### src/rtl/video_rx_meter.sv
// Pixel-stream sink meter: measures active width, height and pixel checksum of
// each di/de/hs/vs frame, and keeps sticky protocol/geometry error flags.
module video_rx_meter #(
  parameter int unsigned DATA_WIDTH = 8,
  parameter int unsigned CNT_WIDTH  = 16,
  parameter int unsigned SUM_WIDTH  = 32
) (
  input  logic                  clk,
  input  logic                  rst,
  input  logic [DATA_WIDTH-1:0] di_i,
  input  logic                  de_i,
  input  logic                  hs_i,
  input  logic                  vs_i,
  input  logic                  err_clr_i,
  output logic [CNT_WIDTH-1:0]  width_o,
  output logic [CNT_WIDTH-1:0]  height_o,
  output logic [SUM_WIDTH-1:0]  sum_o,
  output logic [15:0]           frame_cnt_o,
  output logic                  frame_done_o,
  output logic [2:0]            err_o
);

  typedef enum logic [1:0] {SYNC, VBLANK, HBLANK, LINE} state_t;

  localparam logic [CNT_WIDTH-1:0] CNT_MAX = '1;
  localparam logic [CNT_WIDTH-1:0] CNT_ONE = CNT_WIDTH'(1);

  state_t                state;
  logic [CNT_WIDTH-1:0]  pix_cnt;
  logic [CNT_WIDTH-1:0]  line_cnt;
  logic [CNT_WIDTH-1:0]  first_w;
  logic                  first_done;
  logic [SUM_WIDTH-1:0]  sum;

  logic                  pix;
  logic [SUM_WIDTH-1:0]  pix_val;
  logic                  line_close;
  logic                  frame_close;
  logic [CNT_WIDTH-1:0]  line_cnt_c;
  logic [CNT_WIDTH-1:0]  first_w_c;
  logic                  first_done_c;
  logic                  len_err;
  logic                  line_sat;
  logic                  pix_sat;
  logic                  blank_de;
  logic [2:0]            err_set;

  assign pix     = de_i & ~hs_i & ~vs_i;
  assign pix_val = SUM_WIDTH'(di_i);

  // Line-close bookkeeping is computed here so a frame close in the same
  // cycle can load outputs that already include the final line.
  always_comb begin
    line_close   = (state == LINE) && (hs_i || vs_i) && (pix_cnt != '0);
    frame_close  = ((state == HBLANK) || (state == LINE)) && vs_i;
    line_cnt_c   = line_cnt;
    first_w_c    = first_w;
    first_done_c = first_done;
    len_err      = 1'b0;
    line_sat     = 1'b0;
    if (line_close) begin
      if (line_cnt == CNT_MAX) line_sat = 1'b1;
      else                     line_cnt_c = line_cnt + CNT_ONE;
      if (!first_done) begin
        first_w_c    = pix_cnt;
        first_done_c = 1'b1;
      end else if (pix_cnt != first_w) begin
        len_err = 1'b1;
      end
    end
    pix_sat  = ((state == LINE) && pix && (pix_cnt == CNT_MAX));
    blank_de = de_i && (hs_i || vs_i) && (state != SYNC);
    err_set  = {line_sat | pix_sat, blank_de, len_err};
  end

  always_ff @(posedge clk) begin
    if (rst) begin
      state        <= SYNC;
      pix_cnt      <= '0;
      line_cnt     <= '0;
      first_w      <= '0;
      first_done   <= 1'b0;
      sum          <= '0;
      width_o      <= '0;
      height_o     <= '0;
      sum_o        <= '0;
      frame_cnt_o  <= '0;
      frame_done_o <= 1'b0;
      err_o        <= '0;
    end else begin
      frame_done_o <= 1'b0;
      err_o        <= (err_clr_i ? 3'b000 : err_o) | err_set;

      case (state)
        SYNC: begin
          if (vs_i) state <= VBLANK;
        end

        // A line may start in the very cycle vs falls; its first pixel is kept.
        VBLANK: begin
          line_cnt   <= '0;
          first_w    <= '0;
          first_done <= 1'b0;
          sum        <= '0;
          pix_cnt    <= '0;
          if (!vs_i) begin
            if (hs_i) begin
              state <= HBLANK;
            end else begin
              state <= LINE;
              if (pix) begin
                pix_cnt <= CNT_ONE;
                sum     <= pix_val;
              end
            end
          end
        end

        HBLANK: begin
          pix_cnt <= '0;
          if (vs_i) begin
            state <= VBLANK;
          end else if (!hs_i) begin
            state <= LINE;
            if (pix) begin
              pix_cnt <= CNT_ONE;
              sum     <= sum + pix_val;
            end
          end
        end

        LINE: begin
          if (pix) begin
            sum <= sum + pix_val;
            if (pix_cnt != CNT_MAX) pix_cnt <= pix_cnt + CNT_ONE;
          end
          if (hs_i || vs_i) begin
            line_cnt   <= line_cnt_c;
            first_w    <= first_w_c;
            first_done <= first_done_c;
            pix_cnt    <= '0;
            state      <= vs_i ? VBLANK : HBLANK;
          end
        end

        default: state <= SYNC;
      endcase

      if (frame_close) begin
        width_o      <= first_w_c;
        height_o     <= line_cnt_c;
        sum_o        <= sum;
        frame_cnt_o  <= frame_cnt_o + 16'd1;
        frame_done_o <= 1'b1;
      end
    end
  end

endmodule
### config.mk
export PLATFORM = asap7
export DESIGN_NAME = video_rx_meter
export DESIGN_NICKNAME = d
export VERILOG_FILES = /design/src/rtl/video_rx_meter.sv
export SDC_FILE = /design/constraint.sdc
export NUM_CORES = 1
export LEC_CHECK = 0
export ABC_CLOCK_PERIOD_IN_PS = 514
export BUFFER_PORTS_ARGS = -buffer_cell BUFx2_ASAP7_75t_R
export CAP_MARGIN = 20
export CORE_MARGIN = 1
export CORE_UTILIZATION = 41
export CORNER = TC
export DETAILED_ROUTE_END_ITERATION = 16
export PLACE_DENSITY = 0.61
export SETUP_SLACK_MARGIN = 10.0
export SLEW_MARGIN = 20
export SYNTH_ARGS = -nofsm -noshare
export SYNTH_HDL_FRONTEND = slang
export SYNTH_SLANG_ARGS = --single-unit
### constraint.sdc
# times in ps, capacitances in fF
create_clock -name clk -period 514 [get_ports clk]
set_input_delay 102.8 -clock clk [delete_from_list [all_inputs] [get_ports clk]]
set_output_delay 102.8 -clock clk [all_outputs]
set_load 1 [all_outputs]
== Word level (Yosys, flattened, before mapping) ==
Index checks and enable logic that the tools add are counted.

* Register bits after elaboration: 167
* Output and inout bits: 84
* Logic and storage cells: 99

* $add $sub $neg: 4
* Eq/ne operators: 16
* Mux-type cells: 40
* Bitwise gates (word level): 6
* Reduce and logical (&&, ||, !) cells: 21

{| class="wikitable"
|+ Operators with widths
! operator !! count
|-
| 16-bit two-way mux || 10
|-
| 32-bit two-way mux || 3
|-
| 16-bit one-hot mux with 2 select lines || 3
|-
| 32-bit one-hot mux with 3 select lines || 1
|-
| 16-bit by 1-bit adder with 16-bit output (second input constant) || 3
|-
| 32-bit by 8-bit adder with 32-bit output || 1
|-
| 16-bit == test (second input constant) || 2
|-
| 8-bit two-way mux || 3
|-
| 16-bit != test || 1
|-
| 16-bit != test (second input constant) || 1
|-
| 16-bit nonzero test || 1
|-
| 2-bit two-way mux || 6
|-
| 1-bit two-way mux || 11
|-
| 2-bit != test (second input constant) || 5
|-
| 3-bit AND reduction || 3
|-
| 2-bit one-hot mux with 4 select lines || 1
|-
| 1-bit logical AND || 7
|-
| 2-bit nonzero test || 3
|-
| 2-bit == test (second input constant) || 2
|-
| 4-bit AND reduction || 1
|-
| 3-bit two-way mux || 1
|-
| 3-bit by 1-bit != test with 1-bit output (second input constant) || 1
|-
| 3-bit by 2-bit != test with 1-bit output (second input constant) || 1
|-
| 3-bit != test (second input constant) || 1
|-
| 12 further kinds || 15
|}

== Depth between registers and ports, before layout ==
Gate-level depths: netlist of the first run.

* Depth after elaboration: 7
* Gate-level depth with buffers: 11
* Mapped depth without buffers: 10

== Worst setup path after synthesis of the first run ==
OpenSTA, ideal clock, no wires.

* Path type: input to register
* Start: input port hs_i
* End: register line_cnt[9]
* Setup time: 20.4 ps
* Arrival time: 388.6 ps
* Data required time: 493.6 ps
* Setup slack: 105.0 ps
* Stages on the path: 9
* Path buffers: 2
* Path through: BUFx2 > NOR2x1 > OR3x1 > AO221x1 > BUFx3 > OR4x1 > OR3x1 > NAND2x1 > AO33x2

* Cells in the longest elaborated chain, start to end: 6
* Elaborated cells on any way between the ends: 8
* Those cells by class: eq/ne: 1; mux: 3; reduce/logical: 4

{| class="wikitable"
|+ Ends and longest elaborated chain
! item !! line !! text
|-
| start, declared || 12 || <nowiki>input logic hs_i,</nowiki>
|-
| 1-bit logical OR * || 54, 137 ||
|-
| 1-bit logical AND (2 in series) || 54 || <nowiki>line_close = (state == LINE) && (hs_i || vs_i) && (pix_cnt != '0);</nowiki>
|-
| 16-bit two-way mux || 61 || <nowiki>if (line_close) begin</nowiki>
|-
| 16-bit two-way mux || 137 || <nowiki>if (hs_i || vs_i) begin</nowiki>
|-
| 16-bit one-hot mux with 2 select lines || 94 || <nowiki>case (state)</nowiki>
|-
| end signal, assigned || 138 || <nowiki>line_cnt <= line_cnt_c;</nowiki>
|-
| end, declared || 30 || <nowiki>logic [CNT_WIDTH-1:0] line_cnt;</nowiki>
|}

Every way passes the cells marked *; elsewhere a longest branch is shown, timed or not. The select of a mux whose other input is x is not followed.
A chain may end at the register's enable or synchronous reset.

== Worst setup path after layout of the first run ==
* Start: register pix_cnt[1]
* End: register pix_cnt[10]

* Cells in the longest elaborated chain, start to end: 5
* Elaborated cells on any way between the ends: 8
* Those cells by class: add/sub: 1; eq/ne: 2; mux: 4; reduce/logical: 1

{| class="wikitable"
|+ Ends and longest elaborated chain
! item !! line !! text
|-
| start, declared || 29 || <nowiki>logic [CNT_WIDTH-1:0] pix_cnt;</nowiki>
|-
| start signal, assigned || 135 || <nowiki>if (pix_cnt != CNT_MAX) pix_cnt <= pix_cnt + CNT_ONE;</nowiki>
|-
| 16-bit by 1-bit adder with 16-bit output || 135 ||
|-
| 16-bit two-way mux || 135 ||
|-
| 16-bit two-way mux || 133 || <nowiki>if (pix) begin</nowiki>
|-
| 16-bit two-way mux || 137 ||
|-
| 16-bit one-hot mux with 2 select lines || 94 ||
|}

Parallel ways exist; a longest one is shown, timed or not. The select of a mux whose other input is x is not followed.

==> results of run 1 <==
==> registers in the layout, indices dropped and copies added (netlist names) <==
signal and flops:
first_done 1, sum 32, height_o 16, frame_cnt_o 16, line_cnt 16, first_w 16, err_o 3, state 2
width_o 16, pix_cnt 16, sum_o 32, frame_done_o 1
==> worst min-delay path: stages <==
cell	delay [ps]
BUFx2	20
OAI22x1	10
AND2x2	18
==> power groups by stage <==
| stage | combinational [mW] | clock [mW] | sequential [mW] |
|---|---|---|---|
| 2_1_floorplan | 0.0641 | 0 | 0.409 |
| 3_3_place_gp | 0.0738 | 0 | 0.411 |
| 3_5_place_dp | 0.0740 | 0 | 0.411 |
| 4_1_cts | 0.0742 | 0.408 | 0.397 |
| 5_1_grt | 0.0778 | 0.419 | 0.397 |
| 6_report | 0.0737 | 0.404 | 0.397 |
==> final cells by class <==
type	count	area [µm²]
Inverter	148	6.488
Clock buffer	22	5.322
Tap cell	132	3.849
Sequential cell	167	48.70
Fill cell	1655	173.4
Clock inverter	10	1.487
Timing Repair Buffer	110	8.500
Multi-Input combinational cell	666	70.77
==> worst paths after layout <==
kind	startpoint	end
setup / recovery	pix_cnt[1]	pix_cnt[10]
hold / removal	err_clr_i	err_o[0]
setup reg to reg	pix_cnt[1]	pix_cnt[10]
hold reg to reg	width_o[0]	width_o[0]
==> logic make-up after synthesis <==
| logic type | after synthesis | share of synthesized area, % |
|---|---|---|
| xor gates and xnor gates | 40 | 4.880 |
| buffers and inverters | 219 | 9.117 |
| and+or+nand+nor | 373 | 26.06 |
| adders and majority gates | 4 | 0.4547 |
| AOI/OAI and AO/OA | 249 | 22.44 |
| DFF | 167 | 37.05 |
==> routing by layer <==
layer | up-vias | part of all wire [%] | global-route usage, %
M7 | - | 0 | 0
M6 | 0 | 0 | 0
M5 | 0 | 3.4 | 2.396
M4 | 93 | 5.6 | 2.036
M3 | 345 | 50 | 18.03
M2 | 5030 | 41 | 19.46
M1 | 3719 | - | -
==> metrics by stage <==
step                      instances  hold WS, ps  area (µm²)  utilization, %
after floorplan                1052        56.38       131.5               -
final                          1255        46.99       145.1           45.56
after global routing           1255        41.40       145.1           45.56
after detailed placement       1223        58.19       138.3           43.42
after global placement         1223        58.44       138.3           43.42
after CTS                      1255        47.58       145.1           45.56
==> cells in the final DEF (no fill, tap or decap), types with 4 or more instances in the layout <==
cell	n
NOR3x1	5
AND5x1	6
XNOR2x2	36
OR5x1	13
NAND2x1	81
OAI21x1	25
BUFx10	17
AOI21x1	22
AO221x1	7
OA211x2	64
OA21x2	29
INVx6	4
INVx1	147
OR3x1	66
AO21x1	50
BUFx6f	5
AO32x1	17
AND3x1	46
AND4x1	13
OR4x1	23
DFFHQNx1	167
NOR2x1	53
AND2x2	39
XOR2x2	4
OR2x2	23
BUFx2	97
BUFx3	8
AOI211x1	21
BUFx24	4
==> impl_metrics.json, run 1 <==
{
  "status": "complete, no violations",
  "setup_tns_ps": 0,
  "critical-path-top-delay-family": "simple AND/OR/NAND/NOR gates",
  "worst_slew_pin_slew_ps": 161.5,
  "ant_nets": 0,
  "hold_class": "in2reg",
  "wl_m4_um": 153,
  "synth-async-reset-ratio_pct": 0,
  "ys_top_cells_by_count": "DFFHQNx1 (167), INVx1 (148), NAND2x1 (81)",
  "clk_pin_slew_ps": 19,
  "coreArea_um2": 318.5,
  "grt_pass1_wl_um": 4374,
  "area_delta_synth_final_pct": 10.39,
  "synthCells": 1052,
  "path_buf_inv": 0,
  "first_pass_iters": 4,
  "slowest_stage": "OA211x2",
  "dpl_worst_slack_ps": 66.41,
  "slew_headroom_pct": 49.55,
  "gp_congestion": 0.5617,
  "power_frac_comb_pct": 8.4,
  "ys_ff_latch": 167,
  "min_path_cells": 3,
  "cellInternalPower_uw": 656.7,
  "cp.depth": 7,
  "power_density_nw_per_um2": 6026,
  "seq_area_frac_synth_pct": 37.05,
  "critPathCaptureType": "register",
  "grt-ovfl-total": 0,
  "synth.area.top_cells": "DFFHQNx1 (37%), OA211x2 (5.7%), NAND2x1 (5.4%)",
  "fmax_mhz": 2401,
  "hold_violations": 0,
  "fin_crit_ps": 416.5,
  "vias": 9187,
  "num-nets-final": 1125,
  "drtIter0Drc": 197,
  "grtUsageTotal_pct": 8.649,
  "vias_per_cell": 7.320,
  "io_buffer_count": 97,
  "drcViolationCount": 0,
  "cap_violations": 0,
  "crit_path_max_incr_delay_ps": 75,
  "row_count": 66,
  "syn-num-nets": 1067,
  "synth_ff_type": "DFFHQNx1",
  "drive_above_1_share_pct": 31.26,
  "setup_ws_ps": 97.50,
  "die_w_um": 19.91,
  "power_leakage_nw": 138.7,
  "worstPathRequired_ps": 590,
  "slew_violations": 0,
  "grt_max_degree": 57,
  "reg2reg_slack_ps": 98,
  "wl_m3_um": 1382,
  "wl_per_cell_um": 2.186,
  "ctsHoldBuffers": 0,
  "route.layer.m2.wl_um": 1114,
  "power.share.clock_pct": 46.2,
  "period_share_pct": 81.03,
  "ioPinCount": 98,
  "total_power_uw": 874.5,
  "cts_resized": 0,
  "grt_pass1_vias": 8698,
  "die-area_um2": 396.2,
  "crit_path_start_kind": "register",
  "ir_drop_mv": 2.465,
  "path_cells": "OR3x2, OR5x1, OR4x1, OA211x2, NAND2x1, OR3x1, AOI21x1",
  "die_height_um": 19.91,
  "cts_tree": "done",
  "dpl.hpwl_um": 1949,
  "cts-htree-levels": 4,
  "rsz0062_at_grt": "no",
  "yosys_warnings": 1,
  "synth.avg_cell_area_um2": 0.1250,
  "postCtsSetupBuffers": 0,
  "path_max_fanout": 19,
  "skew_ps": 9.055,
  "routed_wl_um": 2744,
  "path_class": "reg2reg",
  "antennaDiodeCount": 0,
  "yosysUniqueCellTypes": 39,
  "cp_data_arrival_time_ps": 492,
  "cts.path.max_buffers": 2,
  "numCtsBuffers": 17,
  "pwr-share-seq_pct": 45.4,
  "clockRootBuffer": "BUFx4",
  "yosys.area.top_type_share_pct": 37.05,
  "synth_top_cell_by_area": "DFFHQNx1",
  "clock_sinks": 167,
  "switching_share_pct": 24.89,
  "reg2reg_depth": 7,
  "switchingPower_uw": 217.7,
  "synth_most_common_cell": "DFFHQNx1",
  "netlist_area_um2": 131.5,
  "insertion_delay_ps": 90,
  "initial_core_util_pct": 41.27,
  "setup_violations": 0
}
Note: power is estimated with default switching activity, not from simulation.
==> run 2: changes to the inputs <==
Settings changed: ABC_CLOCK_PERIOD_IN_PS 514 to 390.
Clock period 514 ps to 390 ps, I/O delays scaled along.
==> impl_metrics.json, run 2 (synthesis results as in run 1) <==
{
  "cellInternalPower_uw": 791.4,
  "cts.path.max_buffers": 2,
  "path_cells": "OR4x2, OR3x2, OR4x1, OR2x2, OR5x1, OR4x1, OAI21x1",
  "routed_wl_um": 2764,
  "hold_end": "err_o[0]",
  "ctsHoldBuffers": 0,
  "row_count": 66,
  "worstPathRequired_ps": 462,
  "timing.hold.ws_ps": 28.06,
  "switchingPower_uw": 276.6,
  "crit_path_max_incr_delay_ps": 63,
  "dpl.hpwl_um": 2017,
  "coreArea_um2": 318.5,
  "final_cell_mix": "DFFHQNx1 (167), INVx1 (147), BUFx2 (97)",
  "reg.largest.list": "sum: 32 flops, sum_o: 32 flops",
  "cts_tree": "done",
  "slew_headroom_pct": 63.45,
  "path_class": "reg2reg",
  "power_leakage_nw": 144.8,
  "cap_violations": 0,
  "rsz0062_at_grt": "no",
  "numCtsBuffers": 17,
  "critPathMostFrequentCell": "OR4x1",
  "die_height_um": 19.91,
  "skew_ps": 5.531,
  "grt_pass1_vias": 8710,
  "reg2reg_slack_ps": 24,
  "period_share_pct": 93.78,
  "design_area_um2": 147.7,
  "route.layer.m2.wl_um": 1118,
  "antennaDiodeCount": 0,
  "postCtsSetupBuffers": 0,
  "worst_slew_pin_slew_ps": 117.0,
  "critical-path-top-delay-family": "simple AND/OR/NAND/NOR gates",
  "clockRootBuffer": "BUFx4",
  "io_buffer_count": 97,
  "cp_data_arrival_time_ps": 437,
  "ant_nets": 0,
  "postPlaceCellArea_um2": 142.1,
  "path_buf_inv": 0,
  "vias": 9453,
  "switching_share_pct": 25.89,
  "fmax_mhz": 2734,
  "hold_class": "in2reg",
  "ioPinCount": 98,
  "pwr-share-seq_pct": 49.0,
  "slowest_stage": "DFFHQNx1",
  "grt_max_degree": 64,
  "setup_tns_ps": 0,
  "clk_pin_slew_ps": 18,
  "critPathCaptureType": "register",
  "reg2reg_from": "sum[8]",
  "wl_m4_um": 170,
  "first_pass_iters": 4,
  "num-nets-final": 1167,
  "regToRegEndpoint": "sum[28]",
  "status": "complete, no violations",
  "gp_congestion": 0.5842,
  "drive_above_1_share_pct": 33.76,
  "fin_crit_ps": 365.7,
  "drtIter0Drc": 152,
  "final_common_cell": "DFFHQNx1",
  "hold_violations": 0,
  "die_w_um": 19.91,
  "path_max_fanout": 4,
  "insertion_delay_ps": 86,
  "area_delta_synth_final_pct": 12.32,
  "wl_per_cell_um": 2.133,
  "drcViolationCount": 0,
  "initial_core_util_pct": 41.27,
  "crit_path_start_kind": "register",
  "wl_m3_um": 1376,
  "grt-ovfl-total": 0,
  "hp-start": "err_clr_i",
  "slew_violations": 0,
  "power_density_nw_per_um2": 7234,
  "clock_sinks": 167,
  "cts-htree-levels": 4,
  "grt_pass1_wl_um": 4369,
  "min_path_cells": 3,
  "cp-startpoint": "sum[8]",
  "power_frac_comb_pct": 9.4,
  "die-area_um2": 396.2,
  "cts_resized": 0,
  "setup_violations": 0,
  "power.share.clock_pct": 41.6,
  "vias_per_cell": 7.294,
  "ir_drop_mv": 2.707,
  "reg2reg_depth": 7,
  "grtUsageTotal_pct": 8.574
}
==> run 2: worst register-to-register path: cells and delay by family (launching register included) <==
family / cells / stage delay [ps]
flip-flops: 1 / 63
AO/OA/AOI/OAI: 1 / 10
AND/OR/NAND/NOR: 6 / 279
==> run 2: power groups by stage <==
stage | clock (mW) | sequential (mW) | combinational, mW
3_5_place_dp | 0 | 0.541 | 0.101
5_1_grt | 0.464 | 0.522 | 0.106
6_report | 0.444 | 0.523 | 0.100
3_3_place_gp | 0 | 0.542 | 0.101
4_1_cts | 0.451 | 0.524 | 0.101
2_1_floorplan | 0 | 0.539 | 0.0845
==> run 2: stage by stage <==
stage	util [%]	worst slack [ps]	power, mW	std cells
3_3_place_gp	44.62	9.381	0.6420	1265
6_report	46.36	24.27	1.068	1296
5_1_grt	46.36	15.13	1.092	1296
3_5_place_dp	44.62	8.825	0.6421	1265
2_1_floorplan	-	11.02	0.6239	1052
4_1_cts	46.36	25.38	1.075	1296
==> run 2: final cells by class <==
class	instances	area [µm²]
Fill cell	1634	170.9
Multi-Input combinational cell	666	70.79
Sequential cell	167	48.70
Timing Repair Buffer	152	12.29
Inverter	148	6.488
Clock buffer	21	4.097
Tap cell	132	3.849
Clock inverter	10	1.443
==> run 2: worst max-delay path by stage <==
stage	depth (start not counted)	slack [ps]	endpoint
after floorplan	9	11	line_cnt[9]
after global placement	10	9	sum[12]
after detailed placement	10	9	sum[12]
after CTS	7	25	sum[28]
after global routing	7	15	sum[28]
final	7	24	sum[28]
==> run 2: routing by layer <==
metal,part of all wire (%),vias to the layer above,GRT usage (%)
M1,-,3802,-
M2,40,5160,19.58
M3,50,397,17.59
M4,6.2,94,2.246
M5,3.5,0,2.229
M6,0,0,0
M7,0,-,0
==> run 3: changes to the inputs <==
Settings changed: CELL_PAD_IN_SITES_DETAIL_PLACEMENT set to 1, CELL_PAD_IN_SITES_GLOBAL_PLACEMENT set to 1, PLACE_DENSITY 0.61 to 0.73.
==> impl_metrics.json, run 3 (synthesis results as in run 1) <==
{
  "status": "complete, no violations",
  "fin_util_pct": 46.75,
  "first_pass_iters": 6,
  "drtIter0Drc": 226,
  "ant_nets": 0,
  "route.layer.m2.wl_um": 1209,
  "fmax_mhz": 2703,
  "clock_sinks": 167,
  "num-nets-final": 1171,
  "clockRootBuffer": "BUFx4",
  "placedCellCount": 1269,
  "gp_congestion": 0.5660,
  "area_delta_synth_final_pct": 13.28,
  "regArea_um2": 48.70,
  "numCtsBuffers": 17,
  "insertion_delay_ps": 88,
  "skew_ps": 7.503,
  "drive_above_1_share_pct": 34.08,
  "dpl.hpwl_um": 2179,
  "ioPinCount": 98,
  "multiInputGateArea_um2": 70.84,
  "ir_drop_mv": 3.086,
  "wl_per_cell_um": 2.272,
  "path_max_fanout": 10,
  "routed_wl_um": 2954,
  "postPlaceCellArea_um2": 142.4,
  "cts_tree": "done",
  "fillers": 2094,
  "power_leakage_nw": 146.4,
  "wl_m4_um": 165,
  "slew_headroom_pct": 33.87,
  "die_height_um": 19.91,
  "wl_m3_um": 1489,
  "row_count": 66,
  "grtUsageTotal_pct": 9.222,
  "cts.path.max_buffers": 2,
  "hold_violations": 0,
  "ctsHoldBuffers": 0,
  "period_share_pct": 94.85,
  "vias_per_cell": 7.343,
  "path_class": "reg2reg",
  "cap_violations": 0,
  "power_density_nw_per_um2": 7403,
  "cp_data_arrival_time_ps": 435,
  "final_cell_mix": "DFFHQNx1 (167), INVx1 (147), BUFx2 (97)",
  "crit_path_max_incr_delay_ps": 69,
  "antennaDiodeCount": 0,
  "worst_slew_pin_slew_ps": 211.6,
  "setup_tns_ps": 0,
  "slowest_stage": "DFFHQNx1",
  "hold_class": "in2reg",
  "io_buffer_count": 97,
  "cts-htree-levels": 4,
  "final_common_cell": "DFFHQNx1",
  "coreArea_um2": 318.5,
  "critPathCaptureType": "register",
  "worstPathRequired_ps": 455,
  "setup_ws_ps": 20.07,
  "fin_crit_ps": 369.9,
  "drcViolationCount": 0,
  "dpl_worst_slack_ps": 6.437,
  "path_cells": "OR3x2, OR5x1, OR4x1, OA211x2, BUFx3, AO21x1, AOI21x1",
  "timing.hold.ws_ps": 27.98,
  "reg.largest.list": "sum: 32 flops, sum_o: 32 flops",
  "grt-ovfl-total": 0,
  "rsz0062_at_grt": "no",
  "vias": 9546,
  "grt_pass1_vias": 9267,
  "clk_pin_slew_ps": 21,
  "grt_pass1_wl_um": 4676,
  "total_power_mw": 1.102,
  "die_w_um": 19.91,
  "die-area_um2": 396.2,
  "crit_path_start_kind": "register",
  "initial_core_util_pct": 41.27,
  "setup_violations": 0,
  "design_area_um2": 148.9,
  "instances_no_fill": 1300,
  "slew_violations": 0,
  "grt_max_degree": 62
}
[run 3: cell count changes in the layout (fill, tap and decap cells not counted), sizes merged]
cell,before,now
BUF,173,176
INV,156,155
CKINVDC,2,4
[run 3: cell type report]
cell class,count,share of cell area [%]
multi-input combinational,666,47.58
sequential,167,32.70
timing repair buffer,156,8.450
inverter,148,4.357
clock buffer,20,2.928
tap,132,2.585
clock inverter,11,1.400
[run 3: power by group]
| group | internal [mW] | switching [mW] |
|---|---|---|
| logic | 0.0419 | 0.0588 |
| clock network | 0.255 | 0.224 |
| registers | 0.517 | 0.00561 |
| total | 0.814 | 0.288 |
[run 3: path summary, 6_finish.rpt]
kind / from / end / slack (ps) / cells past startpoint
worst max-delay path: pix_cnt[2] / pix_cnt[10] / 20 / 7
worst min-delay path: err_clr_i / err_o[0] / 28 / 3
worst max register to register: pix_cnt[2] / pix_cnt[10] / 20 / 7
worst min register to register: width_o[0] / width_o[0] / 58 / 1
[run 3: metal layers]
metal | share of wire [%] | GRT usage (%)
M7 | 0 | 0
M4 | 5.6 | 1.986
M5 | 3.0 | 2.104
M3 | 50 | 19.69
M6 | 0 | 0
M2 | 41 | 20.78
[run 3: repair_timing]
action	4_1_cts	5_1_grt
endpoints found under the setup margin	18	0
setup buffers	0	0
resized for setup	1	0
[run 3: worst max-delay path: cells and delay by family (launching register included)]
family / cells / cell delay [ps]
AOI/OAI and AO/OA: 3 / 94
DFF: 1 / 69
and+or+nand+nor: 3 / 143
buffers and inverters: 1 / 37
